**src/rtl/idex_stage_if.sv**
```systemverilog
// ID/EX pipeline bundle: ID-stage inputs toward the register, registered EX-side
// outputs and the hazard/enable flags back toward the front end.
interface idex_stage_if;
    logic        RegWrite_i;
    logic        MemToReg_i;
    logic        MemRead_i;
    logic        MemWrite_i;
    logic        ALUSrc_i;
    logic        RegDst_i;
    logic [1:0]  ALUOp_i;
    logic [31:0] RSdata_i;
    logic [31:0] RTdata_i;
    logic [31:0] Imm_i;
    logic [4:0]  IFID_Rs_i;
    logic [4:0]  IFID_Rt_i;
    logic [4:0]  IFID_Rd_i;
    logic        Flush_i;
    logic        MemStall_i;

    logic        IDEX_RegWrite_o;
    logic        IDEX_MemToReg_o;
    logic        IDEX_MemRead_o;
    logic        IDEX_MemWrite_o;
    logic        IDEX_ALUSrc_o;
    logic        IDEX_RegDst_o;
    logic [1:0]  IDEX_ALUOp_o;
    logic [31:0] IDEX_RSdata_o;
    logic [31:0] IDEX_RTdata_o;
    logic [31:0] IDEX_Imm_o;
    logic [4:0]  IDEX_Rs_o;
    logic [4:0]  IDEX_Rt_o;
    logic [4:0]  IDEX_Rd_o;
    logic        Valid_o;
    logic        Hazard_o;
    logic        PCWrite_o;
    logic        IFIDWrite_o;
    logic [15:0] BubbleCnt_o;

    modport master (
        output RegWrite_i, MemToReg_i, MemRead_i, MemWrite_i, ALUSrc_i, RegDst_i,
               ALUOp_i, RSdata_i, RTdata_i, Imm_i, IFID_Rs_i, IFID_Rt_i, IFID_Rd_i,
               Flush_i, MemStall_i,
        input  IDEX_RegWrite_o, IDEX_MemToReg_o, IDEX_MemRead_o, IDEX_MemWrite_o,
               IDEX_ALUSrc_o, IDEX_RegDst_o, IDEX_ALUOp_o, IDEX_RSdata_o,
               IDEX_RTdata_o, IDEX_Imm_o, IDEX_Rs_o, IDEX_Rt_o, IDEX_Rd_o,
               Valid_o, Hazard_o, PCWrite_o, IFIDWrite_o, BubbleCnt_o
    );

    modport slave (
        input  RegWrite_i, MemToReg_i, MemRead_i, MemWrite_i, ALUSrc_i, RegDst_i,
               ALUOp_i, RSdata_i, RTdata_i, Imm_i, IFID_Rs_i, IFID_Rt_i, IFID_Rd_i,
               Flush_i, MemStall_i,
        output IDEX_RegWrite_o, IDEX_MemToReg_o, IDEX_MemRead_o, IDEX_MemWrite_o,
               IDEX_ALUSrc_o, IDEX_RegDst_o, IDEX_ALUOp_o, IDEX_RSdata_o,
               IDEX_RTdata_o, IDEX_Imm_o, IDEX_Rs_o, IDEX_Rt_o, IDEX_Rd_o,
               Valid_o, Hazard_o, PCWrite_o, IFIDWrite_o, BubbleCnt_o
    );
endinterface

```
**src/rtl/idex_stage.sv**
```systemverilog
// ID/EX pipeline register with load-use hazard detection, flush/stall handling
// and a saturating count of hazard bubbles.
module idex_stage (
    input  logic         clk_i,
    input  logic         rst_i,
    idex_stage_if.slave  bus
);
    logic        reg_write_q, reg_write_d;
    logic        mem_to_reg_q, mem_to_reg_d;
    logic        mem_read_q, mem_read_d;
    logic        mem_write_q, mem_write_d;
    logic        alu_src_q, alu_src_d;
    logic        reg_dst_q, reg_dst_d;
    logic [1:0]  alu_op_q, alu_op_d;
    logic [31:0] rs_data_q, rs_data_d;
    logic [31:0] rt_data_q, rt_data_d;
    logic [31:0] imm_q, imm_d;
    logic [4:0]  rs_q, rs_d;
    logic [4:0]  rt_q, rt_d;
    logic [4:0]  rd_q, rd_d;
    logic        valid_q, valid_d;
    logic [15:0] bubble_cnt_q, bubble_cnt_d;

    logic hazard;
    logic rt_match;

    // Register 0 is hard-wired, so a load targeting it never creates a dependency.
    always_comb begin
        rt_match = (rt_q == bus.IFID_Rs_i) || (rt_q == bus.IFID_Rt_i);
        hazard   = mem_read_q && (rt_q != 5'd0) && rt_match;
    end

    always_comb begin
        reg_write_d  = reg_write_q;
        mem_to_reg_d = mem_to_reg_q;
        mem_read_d   = mem_read_q;
        mem_write_d  = mem_write_q;
        alu_src_d    = alu_src_q;
        reg_dst_d    = reg_dst_q;
        alu_op_d     = alu_op_q;
        rs_data_d    = rs_data_q;
        rt_data_d    = rt_data_q;
        imm_d        = imm_q;
        rs_d         = rs_q;
        rt_d         = rt_q;
        rd_d         = rd_q;
        valid_d      = valid_q;
        bubble_cnt_d = bubble_cnt_q;

        if (bus.MemStall_i) begin
            // freeze: defaults already hold every register
        end else if (bus.Flush_i || hazard) begin
            reg_write_d  = 1'b0;
            mem_to_reg_d = 1'b0;
            mem_read_d   = 1'b0;
            mem_write_d  = 1'b0;
            alu_src_d    = 1'b0;
            reg_dst_d    = 1'b0;
            alu_op_d     = 2'b00;
            rs_data_d    = 32'd0;
            rt_data_d    = 32'd0;
            imm_d        = 32'd0;
            rs_d         = 5'd0;
            rt_d         = 5'd0;
            rd_d         = 5'd0;
            valid_d      = 1'b0;
            // Only hazard bubbles are counted; a flush wins the attribution.
            if (hazard && !bus.Flush_i && (bubble_cnt_q != 16'hFFFF)) begin
                bubble_cnt_d = bubble_cnt_q + 16'd1;
            end
        end else begin
            reg_write_d  = bus.RegWrite_i;
            mem_to_reg_d = bus.MemToReg_i;
            mem_read_d   = bus.MemRead_i;
            mem_write_d  = bus.MemWrite_i;
            alu_src_d    = bus.ALUSrc_i;
            reg_dst_d    = bus.RegDst_i;
            alu_op_d     = bus.ALUOp_i;
            rs_data_d    = bus.RSdata_i;
            rt_data_d    = bus.RTdata_i;
            imm_d        = bus.Imm_i;
            rs_d         = bus.IFID_Rs_i;
            rt_d         = bus.IFID_Rt_i;
            rd_d         = bus.IFID_Rd_i;
            valid_d      = 1'b1;
        end
    end

    always_ff @(posedge clk_i) begin
        if (!rst_i) begin
            reg_write_q  <= 1'b0;
            mem_to_reg_q <= 1'b0;
            mem_read_q   <= 1'b0;
            mem_write_q  <= 1'b0;
            alu_src_q    <= 1'b0;
            reg_dst_q    <= 1'b0;
            alu_op_q     <= 2'b00;
            rs_data_q    <= 32'd0;
            rt_data_q    <= 32'd0;
            imm_q        <= 32'd0;
            rs_q         <= 5'd0;
            rt_q         <= 5'd0;
            rd_q         <= 5'd0;
            valid_q      <= 1'b0;
            bubble_cnt_q <= 16'd0;
        end else begin
            reg_write_q  <= reg_write_d;
            mem_to_reg_q <= mem_to_reg_d;
            mem_read_q   <= mem_read_d;
            mem_write_q  <= mem_write_d;
            alu_src_q    <= alu_src_d;
            reg_dst_q    <= reg_dst_d;
            alu_op_q     <= alu_op_d;
            rs_data_q    <= rs_data_d;
            rt_data_q    <= rt_data_d;
            imm_q        <= imm_d;
            rs_q         <= rs_d;
            rt_q         <= rt_d;
            rd_q         <= rd_d;
            valid_q      <= valid_d;
            bubble_cnt_q <= bubble_cnt_d;
        end
    end

    // Flush does not gate the front end: the redirect target must still load.
    always_comb begin
        bus.Hazard_o        = hazard;
        bus.PCWrite_o       = !(hazard || bus.MemStall_i);
        bus.IFIDWrite_o     = !(hazard || bus.MemStall_i);
        bus.IDEX_RegWrite_o = reg_write_q;
        bus.IDEX_MemToReg_o = mem_to_reg_q;
        bus.IDEX_MemRead_o  = mem_read_q;
        bus.IDEX_MemWrite_o = mem_write_q;
        bus.IDEX_ALUSrc_o   = alu_src_q;
        bus.IDEX_RegDst_o   = reg_dst_q;
        bus.IDEX_ALUOp_o    = alu_op_q;
        bus.IDEX_RSdata_o   = rs_data_q;
        bus.IDEX_RTdata_o   = rt_data_q;
        bus.IDEX_Imm_o      = imm_q;
        bus.IDEX_Rs_o       = rs_q;
        bus.IDEX_Rt_o       = rt_q;
        bus.IDEX_Rd_o       = rd_q;
        bus.Valid_o         = valid_q;
        bus.BubbleCnt_o     = bubble_cnt_q;
    end
endmodule
```
**src/flat_wrapper.sv**
```systemverilog
// flat-port wrapper written by rule: the top's interface ports become plain ports
module idex_stage_flat 
  (clk_i, rst_i, bus_RegWrite_i, bus_MemToReg_i, bus_MemRead_i, bus_MemWrite_i, bus_ALUSrc_i, bus_RegDst_i, bus_ALUOp_i, bus_RSdata_i, bus_RTdata_i, bus_Imm_i, bus_IFID_Rs_i, bus_IFID_Rt_i, bus_IFID_Rd_i, bus_Flush_i, bus_MemStall_i, bus_IDEX_RegWrite_o, bus_IDEX_MemToReg_o, bus_IDEX_MemRead_o, bus_IDEX_MemWrite_o, bus_IDEX_ALUSrc_o, bus_IDEX_RegDst_o, bus_IDEX_ALUOp_o, bus_IDEX_RSdata_o, bus_IDEX_RTdata_o, bus_IDEX_Imm_o, bus_IDEX_Rs_o, bus_IDEX_Rt_o, bus_IDEX_Rd_o, bus_Valid_o, bus_Hazard_o, bus_PCWrite_o, bus_IFIDWrite_o, bus_BubbleCnt_o);
  idex_stage_if bus_i ();
  input  logic clk_i;
  input  logic rst_i;
  input wire logic [$bits(bus_i.RegWrite_i)-1:0] bus_RegWrite_i;
  input wire logic [$bits(bus_i.MemToReg_i)-1:0] bus_MemToReg_i;
  input wire logic [$bits(bus_i.MemRead_i)-1:0] bus_MemRead_i;
  input wire logic [$bits(bus_i.MemWrite_i)-1:0] bus_MemWrite_i;
  input wire logic [$bits(bus_i.ALUSrc_i)-1:0] bus_ALUSrc_i;
  input wire logic [$bits(bus_i.RegDst_i)-1:0] bus_RegDst_i;
  input wire logic [$bits(bus_i.ALUOp_i)-1:0] bus_ALUOp_i;
  input wire logic [$bits(bus_i.RSdata_i)-1:0] bus_RSdata_i;
  input wire logic [$bits(bus_i.RTdata_i)-1:0] bus_RTdata_i;
  input wire logic [$bits(bus_i.Imm_i)-1:0] bus_Imm_i;
  input wire logic [$bits(bus_i.IFID_Rs_i)-1:0] bus_IFID_Rs_i;
  input wire logic [$bits(bus_i.IFID_Rt_i)-1:0] bus_IFID_Rt_i;
  input wire logic [$bits(bus_i.IFID_Rd_i)-1:0] bus_IFID_Rd_i;
  input wire logic [$bits(bus_i.Flush_i)-1:0] bus_Flush_i;
  input wire logic [$bits(bus_i.MemStall_i)-1:0] bus_MemStall_i;
  output wire logic [$bits(bus_i.IDEX_RegWrite_o)-1:0] bus_IDEX_RegWrite_o;
  output wire logic [$bits(bus_i.IDEX_MemToReg_o)-1:0] bus_IDEX_MemToReg_o;
  output wire logic [$bits(bus_i.IDEX_MemRead_o)-1:0] bus_IDEX_MemRead_o;
  output wire logic [$bits(bus_i.IDEX_MemWrite_o)-1:0] bus_IDEX_MemWrite_o;
  output wire logic [$bits(bus_i.IDEX_ALUSrc_o)-1:0] bus_IDEX_ALUSrc_o;
  output wire logic [$bits(bus_i.IDEX_RegDst_o)-1:0] bus_IDEX_RegDst_o;
  output wire logic [$bits(bus_i.IDEX_ALUOp_o)-1:0] bus_IDEX_ALUOp_o;
  output wire logic [$bits(bus_i.IDEX_RSdata_o)-1:0] bus_IDEX_RSdata_o;
  output wire logic [$bits(bus_i.IDEX_RTdata_o)-1:0] bus_IDEX_RTdata_o;
  output wire logic [$bits(bus_i.IDEX_Imm_o)-1:0] bus_IDEX_Imm_o;
  output wire logic [$bits(bus_i.IDEX_Rs_o)-1:0] bus_IDEX_Rs_o;
  output wire logic [$bits(bus_i.IDEX_Rt_o)-1:0] bus_IDEX_Rt_o;
  output wire logic [$bits(bus_i.IDEX_Rd_o)-1:0] bus_IDEX_Rd_o;
  output wire logic [$bits(bus_i.Valid_o)-1:0] bus_Valid_o;
  output wire logic [$bits(bus_i.Hazard_o)-1:0] bus_Hazard_o;
  output wire logic [$bits(bus_i.PCWrite_o)-1:0] bus_PCWrite_o;
  output wire logic [$bits(bus_i.IFIDWrite_o)-1:0] bus_IFIDWrite_o;
  output wire logic [$bits(bus_i.BubbleCnt_o)-1:0] bus_BubbleCnt_o;
  assign bus_i.RegWrite_i = bus_RegWrite_i;
  assign bus_i.MemToReg_i = bus_MemToReg_i;
  assign bus_i.MemRead_i = bus_MemRead_i;
  assign bus_i.MemWrite_i = bus_MemWrite_i;
  assign bus_i.ALUSrc_i = bus_ALUSrc_i;
  assign bus_i.RegDst_i = bus_RegDst_i;
  assign bus_i.ALUOp_i = bus_ALUOp_i;
  assign bus_i.RSdata_i = bus_RSdata_i;
  assign bus_i.RTdata_i = bus_RTdata_i;
  assign bus_i.Imm_i = bus_Imm_i;
  assign bus_i.IFID_Rs_i = bus_IFID_Rs_i;
  assign bus_i.IFID_Rt_i = bus_IFID_Rt_i;
  assign bus_i.IFID_Rd_i = bus_IFID_Rd_i;
  assign bus_i.Flush_i = bus_Flush_i;
  assign bus_i.MemStall_i = bus_MemStall_i;
  assign bus_IDEX_RegWrite_o = bus_i.IDEX_RegWrite_o;
  assign bus_IDEX_MemToReg_o = bus_i.IDEX_MemToReg_o;
  assign bus_IDEX_MemRead_o = bus_i.IDEX_MemRead_o;
  assign bus_IDEX_MemWrite_o = bus_i.IDEX_MemWrite_o;
  assign bus_IDEX_ALUSrc_o = bus_i.IDEX_ALUSrc_o;
  assign bus_IDEX_RegDst_o = bus_i.IDEX_RegDst_o;
  assign bus_IDEX_ALUOp_o = bus_i.IDEX_ALUOp_o;
  assign bus_IDEX_RSdata_o = bus_i.IDEX_RSdata_o;
  assign bus_IDEX_RTdata_o = bus_i.IDEX_RTdata_o;
  assign bus_IDEX_Imm_o = bus_i.IDEX_Imm_o;
  assign bus_IDEX_Rs_o = bus_i.IDEX_Rs_o;
  assign bus_IDEX_Rt_o = bus_i.IDEX_Rt_o;
  assign bus_IDEX_Rd_o = bus_i.IDEX_Rd_o;
  assign bus_Valid_o = bus_i.Valid_o;
  assign bus_Hazard_o = bus_i.Hazard_o;
  assign bus_PCWrite_o = bus_i.PCWrite_o;
  assign bus_IFIDWrite_o = bus_i.IFIDWrite_o;
  assign bus_BubbleCnt_o = bus_i.BubbleCnt_o;
  idex_stage u_core (.clk_i(clk_i), .rst_i(rst_i), .bus(bus_i));
endmodule
```
**config.mk**
```make
export PLATFORM = ihp-sg13g2
export DESIGN_NAME = idex_stage_flat
export DESIGN_NICKNAME = d
export VERILOG_FILES = /design/src/rtl/idex_stage_if.sv /design/src/rtl/idex_stage.sv /design/src/flat_wrapper.sv
export SDC_FILE = /design/constraint.sdc
export NUM_CORES = 1
export LEC_CHECK = 0
export ABC_AREA = 0
export BUFFER_PORTS_ARGS = -buffer_cell sg13g2_buf_4
export CAP_MARGIN = 5
export CELL_PAD_IN_SITES_DETAIL_PLACEMENT = 1
export CELL_PAD_IN_SITES_GLOBAL_PLACEMENT = 1
export CORE_UTILIZATION = 34
export CTS_BUF_LIST = sg13g2_buf_4 sg13g2_buf_8 sg13g2_buf_16
export CTS_CLUSTER_DIAMETER = 100
export DETAILED_ROUTE_END_ITERATION = 8
export PLACE_DENSITY_LB_ADDON = 0.25
export SETUP_SLACK_MARGIN = 0.5
export SYNTH_ARGS = -nofsm -noshare
export SYNTH_HDL_FRONTEND = slang
export SYNTH_SLANG_ARGS = --single-unit
```
**constraint.sdc**
```tcl
create_clock -name clk_i -period 1.2 [get_ports clk_i]
set_input_delay 0.24 -clock clk_i [delete_from_list [all_inputs] [get_ports clk_i]]
set_output_delay 0.24 -clock clk_i [all_outputs]
set_load 0.01 [all_outputs]
```
**Yosys cells after proc, flatten, opt, wreduce, memory -nomap -nowiden**

Index checks and enable logic that the tools add are counted.

- Register bits after elaboration: 136
- Input bits: 123
- Output and inout port bits: 139
- Logic and storage cells: 45

- $add $sub $neg: 1
- Eq/ne operators: 3
- Mux-type cells: 14
- Bitwise gates (word level): 1
- Reduce and logical (&&, ||, !) cells: 11

Operators by type and width:

| operator | count |
|---|---|
| 2-to-1 mux 32 bit | 3 |
| adder 16 x 1 -> 16 bit, second input constant | 1 |
| != test 16 bit, second input constant | 1 |
| 2-to-1 mux 5 bit | 3 |
| equality test 5 bit | 2 |
| 2-to-1 mux 1 bit | 7 |
| nonzero test 5 bit | 1 |
| logical AND 1 bit | 4 |
| logical OR 1 bit | 3 |
| AND reduction 3 bit | 1 |
| zero test 1 bit | 2 |
| 2-to-1 mux 2 bit | 1 |
| inverter 1 bit | 1 |

**Depth between registers and ports, before layout**

Gate-level depths: netlist (run 1).

- Depth after elaboration: 6
- Gate-level depth with buffers: 9
- Gate-level depth less buffers: 5

**Least setup slack after synthesis (run 1)**

OpenSTA, ideal clock, no wires.

- Path type: reg2out
- Start point: register u_core.rt_q[3], in the netlist u_core.bus.IDEX_Rt_o[3]
- End point: output bus_PCWrite_o
- Arrival time: 1.080 ns
- Required time: 0.960 ns
- Slack: -0.120 ns
- Cell stages (with the launch flop): 9
- Buffers on the path: 3
- Cells stage by stage: dfrbpq_1 > xor2_1 > nor3_1 > a22oi_1 > buf_2 > buf_1 > nor2_1 > nor2_1 > buf_1

- Longest elaborated chain between the ends: 5
- Elaborated cells between the ends (all ways): 8
- Classes of those cells: 2 x eq/ne; 6 x reduce/logical

Ends and longest elaborated chain:

| item | RTL line | text |
|---|---|---|
| start, declared | idex_stage.sv:19 | `logic [4:0] rt_q, rt_d;` |
| start signal, assigned | idex_stage.sv:118 | `rt_q <= rt_d;` |
| equality test 5 bit or nonzero test 5 bit (tied branches) | idex_stage.sv:29, idex_stage.sv:30 |  |
| logical OR 1 bit or logical AND 1 bit (tied branches) | idex_stage.sv:29, idex_stage.sv:30 |  |
| logical AND 1 bit * | idex_stage.sv:30 | `hazard = mem_read_q && (rt_q != 5'd0) && rt_match;` |
| via bus_Hazard_o | flat_wrapper.sv:36 | `output wire logic [$bits(bus_i.Hazard_o)-1:0] bus_Hazard_o;` |
| logical OR 1 bit * | -- |  |
| zero test 1 bit * | -- |  |
| end, declared | flat_wrapper.sv:37 | `output wire logic [$bits(bus_i.PCWrite_o)-1:0] bus_PCWrite_o;` |

The timed path passes the listed nets; every way through them passes the cells marked *.

**Worst setup path after layout (run 1)**

- Start point: register u_core.rt_q[1], in the netlist u_core.bus.IDEX_Rt_o[1]
- End point: register u_core.rs_data_q[6], in the netlist u_core.bus.IDEX_RSdata_o[6]

- Longest elaborated chain between the ends: 5
- Elaborated cells between the ends (all ways): 8
- Classes of those cells: 2 x eq/ne; 1 x mux; 5 x reduce/logical

Ends and longest elaborated chain:

| item | RTL line | text |
|---|---|---|
| equality test 5 bit or nonzero test 5 bit (tied branches) | idex_stage.sv:29, idex_stage.sv:30 |  |
| logical OR 1 bit or logical AND 1 bit (tied branches) | idex_stage.sv:29, idex_stage.sv:30 |  |
| logical AND 1 bit * | idex_stage.sv:30 |  |
| logical OR 1 bit * | idex_stage.sv:52 | `end else if (bus.Flush_i \|\| hazard) begin` |
| 2-to-1 mux 32 bit * | idex_stage.sv:52 |  |
| end signal, assigned | idex_stage.sv:114 | `rs_data_q <= rs_data_d;` |
| end, declared | idex_stage.sv:15 | `logic [31:0] rs_data_q, rs_data_d;` |

Every way passes the cells marked *; elsewhere a longest branch is shown, timed or not.
A chain may end at the register's enable or synchronous reset.

==> run summary, run 1 <==
Buffers plus inverters on the worst setup path: 6
RSZ-0062 raised after global routing: yes
Clock power share: 43.0%
Antenna fix cells: 0
Flop pwr share: 47.8%
CP top delay family: buffers and inverters
Type of the worst min-delay path: input pin to flop
Worst slack, placed: -0.2004 ns
Worst path cell trace: xor2_1 -> nor3_2 -> a22oi_1 -> buf_1 -> buf_2 -> o21ai_1 -> buf_2 -> buf_16 -> buf_16 -> buf_16 -> o21ai_1
Worst reg-to-reg setup slack: -0.29 ns
Initial antenna violation count: 0
PnR worst setup slack: -0.2895 ns
Leak Pwr: 687.8 nW
Number of port buffers: 261
DRT antenna net count: 0
Worst Tran Pin Value: 0.2227 ns
Slew Limit Fails: 0
Vias: 6736
Crit path launch: u_core.bus.IDEX_Rt_o[1]$_SDFFE_PN0N_
DP Wirelength: 24620 um
Vias in the first global route: 6939
Core area: 30960 um2
Crit-path max FO: 6
CP Launch Type: flop
Max-cap violations: 0
Min Tclk post-route: 1.490 ns
Violated checks: max-fanout violations, negative setup slack
Synth top area share: 61.34%
Final Net Count: 1438
P_int: 11.12 mW
H-tree levels: 5
CP max-delay cell: dfrbpq_2
Clock Tree Buf Depth: 3
Die H: 213.7 um
Worst EP required: 1.41 ns
Count leader, synth: dfrbpq_1
Ratio of final minimum period to clock period: 124.1%
R2R cell count: 11
Clock latency on the worst-skew pair: 0.37 ns
N_taps: 0
Comb pwr share: 9.1%
Max_slew headroom: 91.12%
Post-synthesis sequential area ratio: 61.34%
Max-fanout violation count: 1
CP Class: flop to flop
Die width: 213.7 um
# DRC: 0
Syn Inst Count: 653
Clk slew on worst S/H paths: 0.03 ns
Total Routing Usage GR: 10.83%
DR WL/cell: 31.55 um
Peak supply drop: 15.13 mV
Area growth syn-to-layout: 100.1%
First-pass GRT wire length: 54860 um
Die footprint: 45680 um2
Synth warn: 1
1st-pass router iterations: 4
Crit-path max cell delay: 0.22 ns
Top cell by count, worst path: buf_16
Starting DRT DRC Count: 312
FF+latch count, synth: 136
Commonest cells in the netlist: 136 x dfrbpq_1, 130 x inv_1, 129 x nand2_1, 127 x o21ai_1, 23 x buf_1
Top_reg_cell synth: dfrbpq_1
Final Hold Fails: 0
Share of layout cells above drive strength 1: 41.21%
Num CTS Buffers: 49
FP Rows: 46
Post-synth top area cell: dfrbpq_1
Post-synth cell types: 30
Drt total wl: 41810 um
Post-Synthesis Cell Area: 10860 um2
CP Capture Type: flop
Min-delay src: bus_IFID_Rd_i[4]
Clock skew: 0.006823 ns
Endpoint of the worst hold path: u_core.bus.IDEX_Rd_o[4]$_SDFFE_PN0N_
CP arrival: 1.70 ns
RePlAce Congestion: 0.6029
Count of boundary I/O pins: 262
Hold depth: 3
Vias/cell: 5.084
Worst reg2reg startpoint: u_core.bus.IDEX_Rt_o[1]$_SDFFE_PN0N_
Synth top area cells: dfrbpq_1 61%, o21ai_1 11%, nand2_1 8.6%
Grt total ovfl: 0
FMAX: 0.6714 GHz
Setup Viol. Count Final: 139
CTS Hold Bufs: 0
Initial core utilization: 35.08%
WHS: 0.04699 ns
PwrDens: 622.5 nW/um2
Final Util: 70.20%
Clk sink count: 136
Worst r2r dst: u_core.bus.IDEX_RSdata_o[6]$_SDFFE_PN0N_
Net Switching: 2.412 mW
Status: finished, violations left
CTS tree: done
Clk root buf: buf_8
Pin count of the biggest net entering global routing: 17
Sw frac: 17.83%
Mean area per synthesized cell: 16.63 um2
## flip-flops by register name, indices dropped and copies added (netlist names), 2 cells and up
signal                    count
u_core.bus.IDEX_Rd_o          5
u_core.bus.IDEX_Rt_o          5
u_core.bus.IDEX_Imm_o        32
u_core.bus.IDEX_ALUOp_o       2
u_core.bus.IDEX_Rs_o          5
u_core.bus.BubbleCnt_o       16
u_core.bus.IDEX_RTdata_o     32
u_core.bus.IDEX_RSdata_o     32
## worst max-delay path by stage
stage          slack, ns                                       end  cells past startpoint
2_1_floorplan     -0.004   u_core.bus.BubbleCnt_o[10]$_SDFFE_PN0P_                      6
3_3_place_gp       -0.18      u_core.bus.IDEX_Rs_o[0]$_SDFFE_PN0N_                      8
3_5_place_dp       -0.20      u_core.bus.IDEX_Rd_o[1]$_SDFFE_PN0N_                      8
4_1_cts            -0.27                           bus_IFIDWrite_o                      7
5_1_grt            -0.40                           bus_IFIDWrite_o                      7
6_report           -0.29  u_core.bus.IDEX_RSdata_o[6]$_SDFFE_PN0N_                     11
## layer usage
layer	up-vias	wire length [um]	part of all wire [%]	global-route usage [%]
Metal5	-	0	0	0
Metal4	0	991	2.4	0.04833
Metal3	109	15670	37	15.29
Metal2	3271	25140	60	29.49
Metal1	3356	-	-	-
## metrics by stage
step	instance area, um2	setup TNS [ns]	instances	power, mW
after floorplan	12250	-0.05737	788	6.736
after global placement	16480	-16.84	1111	7.253
after detailed placement	16480	-19.30	1111	7.271
after CTS	20850	-7.525	1263	13.31
after global routing	21740	-39.60	1325	13.87
final	21740	-28.34	1325	13.53
## final cells by class
cell class	instances	area, um2
Clock buffer	49	1504
Clock inverter	12	65.32
Fill cell	1864	9228
Inverter	130	709.4
Multi-Input combinational cell	348	3250
Sequential cell	136	6902
Tie cell	136	987.0
Timing Repair Buffer	514	8319
## cell families after synthesis
group / Yosys count / synth area share (%)
xor+xnor: 10 / 1.336
flops: 136 / 61.34
simple gates: 194 / 14.55
compound gates: 136 / 11.46
mux: 8 / 1.336
other cells: 1 / 0.06682
buf+inv: 168 / 9.906
## what timing repair did
| action | CTS | global route |
|---|---|---|
| setup buffers | 91 | 62 |
| pin swaps | 8 | 18 |
| resized for setup | 312 | 52 |
| setup endpoints to repair | 275 | 275 |
## worst min-delay path, cell delays in order
cell and delay [ns]:
buf_4 0.06, inv_1 0.03, o21ai_1 0.05
## power by group through the flow
stage | Clock (mW) | Combinational, mW | Sequential (mW)
detailed placement | 0 | 0.832 | 6.44
finish | 5.82 | 1.24 | 6.47
CTS | 5.75 | 1.10 | 6.47
floorplan | 0 | 0.284 | 6.45
global placement | 0 | 0.820 | 6.43
global route | 6.07 | 1.32 | 6.48
## cells in the final DEF, fill, tap and decap left out, types with 2 or more instances in the layout
| cell | instances |
|---|---|
| tiehi | 136 |
| dfrbpq_2 | 132 |
| dfrbpq_1 | 4 |
| buf_8 | 201 |
| a21oi_1 | 2 |
| or3_1 | 5 |
| xor2_1 | 10 |
| nand2_2 | 2 |
| buf_4 | 129 |
| nor2_1 | 16 |
| o21ai_1 | 127 |
| nor3_1 | 2 |
| buf_16 | 39 |
| nor4_2 | 4 |
| mux2_1 | 8 |
| and2_1 | 7 |
| nor3_2 | 10 |
| or4_1 | 3 |
| buf_2 | 18 |
| nand2_1 | 127 |
| nand3_1 | 2 |
| nor2_2 | 3 |
| buf_1 | 176 |
| nand4_1 | 8 |
| a21oi_2 | 5 |
| inv_1 | 141 |
No activity file was read; power rests on OpenSTA's default activity.
==> inputs of run 2 (changes only) <==
--- a/config.mk
+++ b/config.mk
@@ -14,8 +14,9 @@
 export CTS_BUF_LIST = sg13g2_buf_4 sg13g2_buf_8 sg13g2_buf_16
 export CTS_CLUSTER_DIAMETER = 100
 export DETAILED_ROUTE_END_ITERATION = 8
-export PLACE_DENSITY_LB_ADDON = 0.25
+export PLACE_DENSITY = 0.78
 export SETUP_SLACK_MARGIN = 0.5
+export SLEW_MARGIN = 0
 export SYNTH_ARGS = -nofsm -noshare
 export SYNTH_HDL_FRONTEND = slang
 export SYNTH_SLANG_ARGS = --single-unit
==> run 2 against run 1 <==
Effect of this change: the run still ends with max-fanout violations, negative setup slack unresolved; largest cell class unchanged; non-clock buffer count shrank 10; design area shrank 0.83%; sequential share of layout area grew 0.27 points; die area is the same; sequential power is essentially flat; via count grew 4.3%.
==> run summary, run 2 (synthesized netlist as in run 1, its figures left out) <==
Final Hold Fails: 0 (unchanged)
Count of boundary I/O pins: 262 (unchanged)
Multi-input gate area: 3222 um2 (-0.84%)
DP Wirelength: 24980 um (+1.5%)
Vias: 7029 (+4.3%)
Clk slew on worst S/H paths: 0.03 ns (about the same)
Area growth syn-to-layout: 98.48%
Worst slack, placed: -0.3456 ns (-0.1452 ns)
CTS Hold Bufs: 0 (unchanged)
CP Class: flop to primary output
Grt total ovfl: 0 (unchanged)
DRT antenna net count: 0 (unchanged)
DR WL/cell: 35.84 um (+14%)
Status: finished, violations left
# DRC: 0 (unchanged)
Core area: 30960 um2 (unchanged)
Clock skew: 0.009541 ns (+0.002718 ns)
WHS: 0.04449 ns (-0.002494 ns)
Total Routing Usage GR: 11.90% (+1.1 points)
Filler Cell Count: 1856 (-0.43%)
FMAX: 0.6187 GHz (-7.8%)
Worst Tran Pin Value: 0.2271 ns (+0.004473 ns)
N_taps: 0 (unchanged)
Max-cap violations: 0 (unchanged)
First-pass GRT wire length: 59360 um (+8.2%)
Clk root buf: buf_8
Crit-path max FO: 3 (-3)
Final Net Count: 1428 (-0.70%)
Initial core utilization: 35.08% (unchanged)
RSZ-0062 raised after global routing: yes
Pin count of the biggest net entering global routing: 17 (unchanged)
Design Area, Final: 21560 um2 (-0.83%)
PnR worst setup slack: -0.4163 ns (-0.1268 ns)
Max-fanout violation count: 1 (unchanged)
PwrDens: 630.9 nW/um2 (+1.4%)
Die width: 213.7 um (unchanged)
Setup Viol. Count Final: 139 (unchanged)
CP Capture Type: primary output
Share of layout cells above drive strength 1: 41.55% (+0.34 points)
CP arrival: 1.38 ns (-0.32 ns)
Vias in the first global route: 7118 (+2.6%)
Antenna fix cells: 0 (unchanged)
Vias/cell: 5.349 (+5.2%)
Final Util: 69.62% (-0.58 points)
Die H: 213.7 um (unchanged)
Clock Tree Buf Depth: 3 (unchanged)
Slew Limit Fails: 0 (unchanged)
RePlAce Congestion: 0.5959 (-1.2%)
Area after DPL: 16490 um2 (about the same)
Min Tclk post-route: 1.616 ns (+0.1268 ns)
Worst EP required: 0.96 ns (-0.45 ns)
Type of the worst min-delay path: input pin to flop
Ratio of final minimum period to clock period: 134.7% (+11 points)
Num CTS Buffers: 49 (unchanged)
Most frequent cells in the layout: 201 x buf_8, 162 x buf_1, 141 x inv_1, 136 x tiehi, 134 x buf_4
Post-Route Setup TNS: -29.55 ns (-1.210 ns)
FF/Latch Area: 6904 um2 (about the same)
Number of port buffers: 261 (unchanged)
Peak supply drop: 18.70 mV (+24%)
H-tree levels: 5 (unchanged)
Clk sink count: 136 (unchanged)
Clock latency on the worst-skew pair: 0.37 ns (about the same)
Leak Pwr: 702.3 nW (+2.1%)
Drt total wl: 47100 um (+13%)
Starting DRT DRC Count: 443 (+42%)
Violated checks: max-fanout violations, negative setup slack
1st-pass router iterations: 5 (+1)
Max_slew headroom: 90.94% (-0.18 points)
Commonest non-fill, non-tap cell in the layout: buf_8
FP Rows: 46 (unchanged)
CP Launch Type: flop
Die footprint: 45680 um2 (unchanged)
CTS tree: done
Initial antenna violation count: 0 (unchanged)
## run 2: repair_timing
action	4_1_cts	5_1_grt
setup buffers	87	57
setup endpoints to repair	275	275
pin swaps	11	13
gates resized for setup	316	36
## run 2: worst paths after layout
| path | from | end | slack (ns) | depth (start not counted) |
|---|---|---|---|---|
| setup / recovery | u_core.bus.IDEX_Rt_o[2]$_SDFFE_PN0N_ | bus_PCWrite_o | -0.42 | 9 |
| hold / removal | bus_RSdata_i[28] | u_core.bus.IDEX_RSdata_o[28]$_SDFFE_PN0N_ | 0.04 | 3 |
| setup reg to reg | u_core.bus.IDEX_Rt_o[2]$_SDFFE_PN0N_ | u_core.bus.IDEX_Imm_o[12]$_SDFFE_PN0N_ | -0.31 | 10 |
| hold reg to reg | u_core.bus.IDEX_Imm_o[26]$_SDFFE_PN0N_ | u_core.bus.IDEX_Imm_o[26]$_SDFFE_PN0N_ | 0.29 | 2 |
## run 2: through the flow
step,std cells,power [mW]
floorplan,788,6.736
global route,1314,13.93
CTS,1257,13.32
detailed placement,1110,7.275
global placement,1110,7.255
finish,1314,13.60
## run 2: worst max-delay path, cell delays in order, from the launching register on
cell and delay [ns]:
dfrbpq_2 0.20, buf_2 0.09, xor2_1 0.11, nor3_2 0.12
a22oi_1 0.11, buf_4 0.10, buf_8 0.07, nor2_2 0.07
nor2_2 0.05, buf_4 0.08
## run 2: power breakdown
part | internal (mW) | switching [mW]
sequential | 6.38 | 0.0947
combinational | 0.738 | 0.521
clock | 3.98 | 1.89
total | 11.1 | 2.50
## run 2: area by class of cell
type | count | area share (%)
tie | 136 | 4.579
clock buffer | 49 | 6.978
inverter | 130 | 3.283
timing repair buffer | 504 | 37.91
sequential | 136 | 32.03
multi-input combinational | 348 | 14.95
clock inverter | 11 | 0.2778
## run 2: per-layer routing
metal,global-route usage (%),wire [um],vias up
Metal1,-,-,3339
Metal2,32.60,27210,3465
Metal3,16.50,17630,225
Metal4,0.2223,2262,0
Metal5,0,0,-
==> inputs of run 3 (changes only) <==
--- a/config.mk
+++ b/config.mk
@@ -6,7 +6,7 @@
 export NUM_CORES = 1
 export LEC_CHECK = 0
 export ABC_AREA = 0
-export BUFFER_PORTS_ARGS = -buffer_cell sg13g2_buf_4
+export BUFFER_PORTS_ARGS = -buffer_cell sg13g2_buf_2
 export CAP_MARGIN = 5
 export CELL_PAD_IN_SITES_DETAIL_PLACEMENT = 1
 export CELL_PAD_IN_SITES_GLOBAL_PLACEMENT = 1
==> run 3 against run 2 <==
Effect of this change: the flow still finishes with violations (max-fanout violations, negative setup slack); first-iteration DRC count is 4.7% higher; worst hold slack worse by 0.0015 ns; wire length shrank 7.1%; sequential power decreased by 0.6%.
==> run summary, run 3 (synthesized netlist as in run 1, its figures left out) <==
Status: finished, violations left
Violated checks: max-fanout violations, negative setup slack
DRT antenna net count: 0 (unchanged)
Slew Limit Fails: 0 (unchanged)
Clk sink count: 136 (unchanged)
Pin count of the biggest net entering global routing: 17 (unchanged)
CP Capture Type: primary output
RSZ-0062 raised after global routing: yes
Leak Pwr: 730.5 nW (+4.0%)
Clock Tree Buf Depth: 3 (unchanged)
Share of layout cells above drive strength 1: 36.78% (-4.8 points)
FMAX: 0.6513 GHz (+5.3%)
RePlAce Congestion: 0.5852 (-1.8%)
Final Net Count: 1450 (+1.5%)
1st-pass router iterations: 4 (-1)
Clk root buf: buf_8
Clock skew: 0.007718 ns (-0.001823 ns)
Worst EP required: 0.96 ns (about the same)
N_taps: 0 (unchanged)
First-pass GRT wire length: 52840 um (-11%)
Die footprint: 45680 um2 (unchanged)
PwrDens: 660.0 nW/um2 (+4.6%)
Max_slew headroom: 88.97% (-2.0 points)
Ratio of final minimum period to clock period: 128.0% (-6.7 points)
CTS tree: done
Min Tclk post-route: 1.535 ns (-0.08080 ns)
WHS: 0.04300 ns (-0.001494 ns)
Vias/cell: 5.187 (-3.0%)
Area growth syn-to-layout: 85.80%
DP Wirelength: 24550 um (-1.7%)
Grt total ovfl: 0 (unchanged)
Hold depth: 3 (unchanged)
Commonest non-fill, non-tap cell in the layout: buf_1
Final Hold Fails: 0 (unchanged)
Non-Filler Instances: 1335 (+1.6%)
DR WL/cell: 32.76 um (-8.6%)
Clk slew on worst S/H paths: 0.03 ns (about the same)
Vias in the first global route: 6838 (-3.9%)
Worst Tran Pin Value: 0.2767 ns (+0.04952 ns)
CP Launch Type: flop
# DRC: 0 (unchanged)
Setup Viol. Count Final: 139 (unchanged)
Peak supply drop: 12.49 mV (-33%)
Crit-path max FO: 4 (+1)
Number of port buffers: 261 (unchanged)
H-tree levels: 5 (unchanged)
Die width: 213.7 um (unchanged)
Antenna fix cells: 0 (unchanged)
CP Class: flop to primary output
Num CTS Buffers: 49 (unchanged)
Vias: 6925 (-1.5%)
Inst Count DP: 1104 (-0.54%)
Post-Route Setup TNS: -24.65 ns (+4.894 ns)
Starting DRT DRC Count: 464 (+4.7%)
Max-fanout violation count: 1 (unchanged)
Most frequent cells in the layout: 192 x buf_1, 188 x buf_2, 155 x buf_8, 140 x inv_1, 136 x tiehi
Core area: 30960 um2 (unchanged)
Count of boundary I/O pins: 262 (unchanged)
PnR worst setup slack: -0.3355 ns (+0.08080 ns)
Max-cap violations: 0 (unchanged)
Die H: 213.7 um (unchanged)
CTS Hold Bufs: 0 (unchanged)
Initial core utilization: 35.08% (unchanged)
Drt total wl: 43740 um (-7.1%)
Clock latency on the worst-skew pair: 0.37 ns (about the same)
Total Routing Usage GR: 10.41% (-1.5 points)
CP arrival: 1.30 ns (-0.08 ns)
Type of the worst min-delay path: input pin to flop
FP Rows: 46 (unchanged)
Final Util: 65.17% (-4.4 points)
Initial antenna violation count: 0 (unchanged)
R2R cell count: 10 (unchanged)
[run 3: cell count changes in the layout (fill, tap and decap cells not counted), sizes merged]
| cell | previous run | this run |
|---|---|---|
| buf | 553 | 575 |
| inv | 141 | 140 |
[run 3: area by class of cell]
type	count	area, um2
Fill cell	1980	10780
Tie cell	136	987.0
Inverter	130	707.6
Clock buffer	49	1504
Timing Repair Buffer	526	6880
Clock inverter	10	54.43
Sequential cell	136	6817
Multi-Input combinational cell	348	3230
[run 3: what timing repair did]
action / in CTS / in global routing
endpoints found under the setup margin: 275 / 275
pin swaps: 15 / 16
gates resized for setup: 146 / 103
setup buffers: 105 / 67
[run 3: metrics by stage]
step           area [um2]  total power, mW  setup WS [ns]
2_1_floorplan       12250            6.736      -0.004001
3_3_place_gp        15020            7.104        -0.1473
3_5_place_dp        15040            7.123        -0.2017
4_1_cts             18860            12.99        -0.3296
5_1_grt             20180            13.67        -0.4648
6_report            20180            13.32        -0.3355
[run 3: worst max-delay path: stages (launching register included)]
cell and delay [ns]:
dfrbpq_2 0.22, xor2_1 0.13, nor3_2 0.06, a22oi_1 0.12, buf_4 0.14, buf_8 0.07
nor2_2 0.03, nor2_2 0.06, buf_2 0.09
[run 3: power breakdown]
| part | switching (mW) | internal (mW) |
|---|---|---|
| sequential | 0.0814 | 6.36 |
| combinational | 0.507 | 0.574 |
| clock | 1.82 | 3.98 |
[run 3: routing by layer]
layer	vias up	global-route usage (%)	wire length [um]
Metal3	185	15.14	16940
Metal4	0	0.07732	1372
Metal1	3369	-	-
Metal2	3371	27.74	25430
Metal5	-	0	0
[run 3: worst paths after layout]
kind | from | end | slack [ns]
max | u_core.bus.IDEX_Rt_o[3]$_SDFFE_PN0N_ | bus_PCWrite_o | -0.34
max reg2reg | u_core.bus.IDEX_Rt_o[3]$_SDFFE_PN0N_ | u_core.bus.IDEX_RSdata_o[13]$_SDFFE_PN0N_ | -0.26
min reg2reg | u_core.bus.IDEX_Imm_o[1]$_SDFFE_PN0N_ | u_core.bus.IDEX_Imm_o[1]$_SDFFE_PN0N_ | 0.31
min | bus_Imm_i[1] | u_core.bus.IDEX_Imm_o[1]$_SDFFE_PN0N_ | 0.04
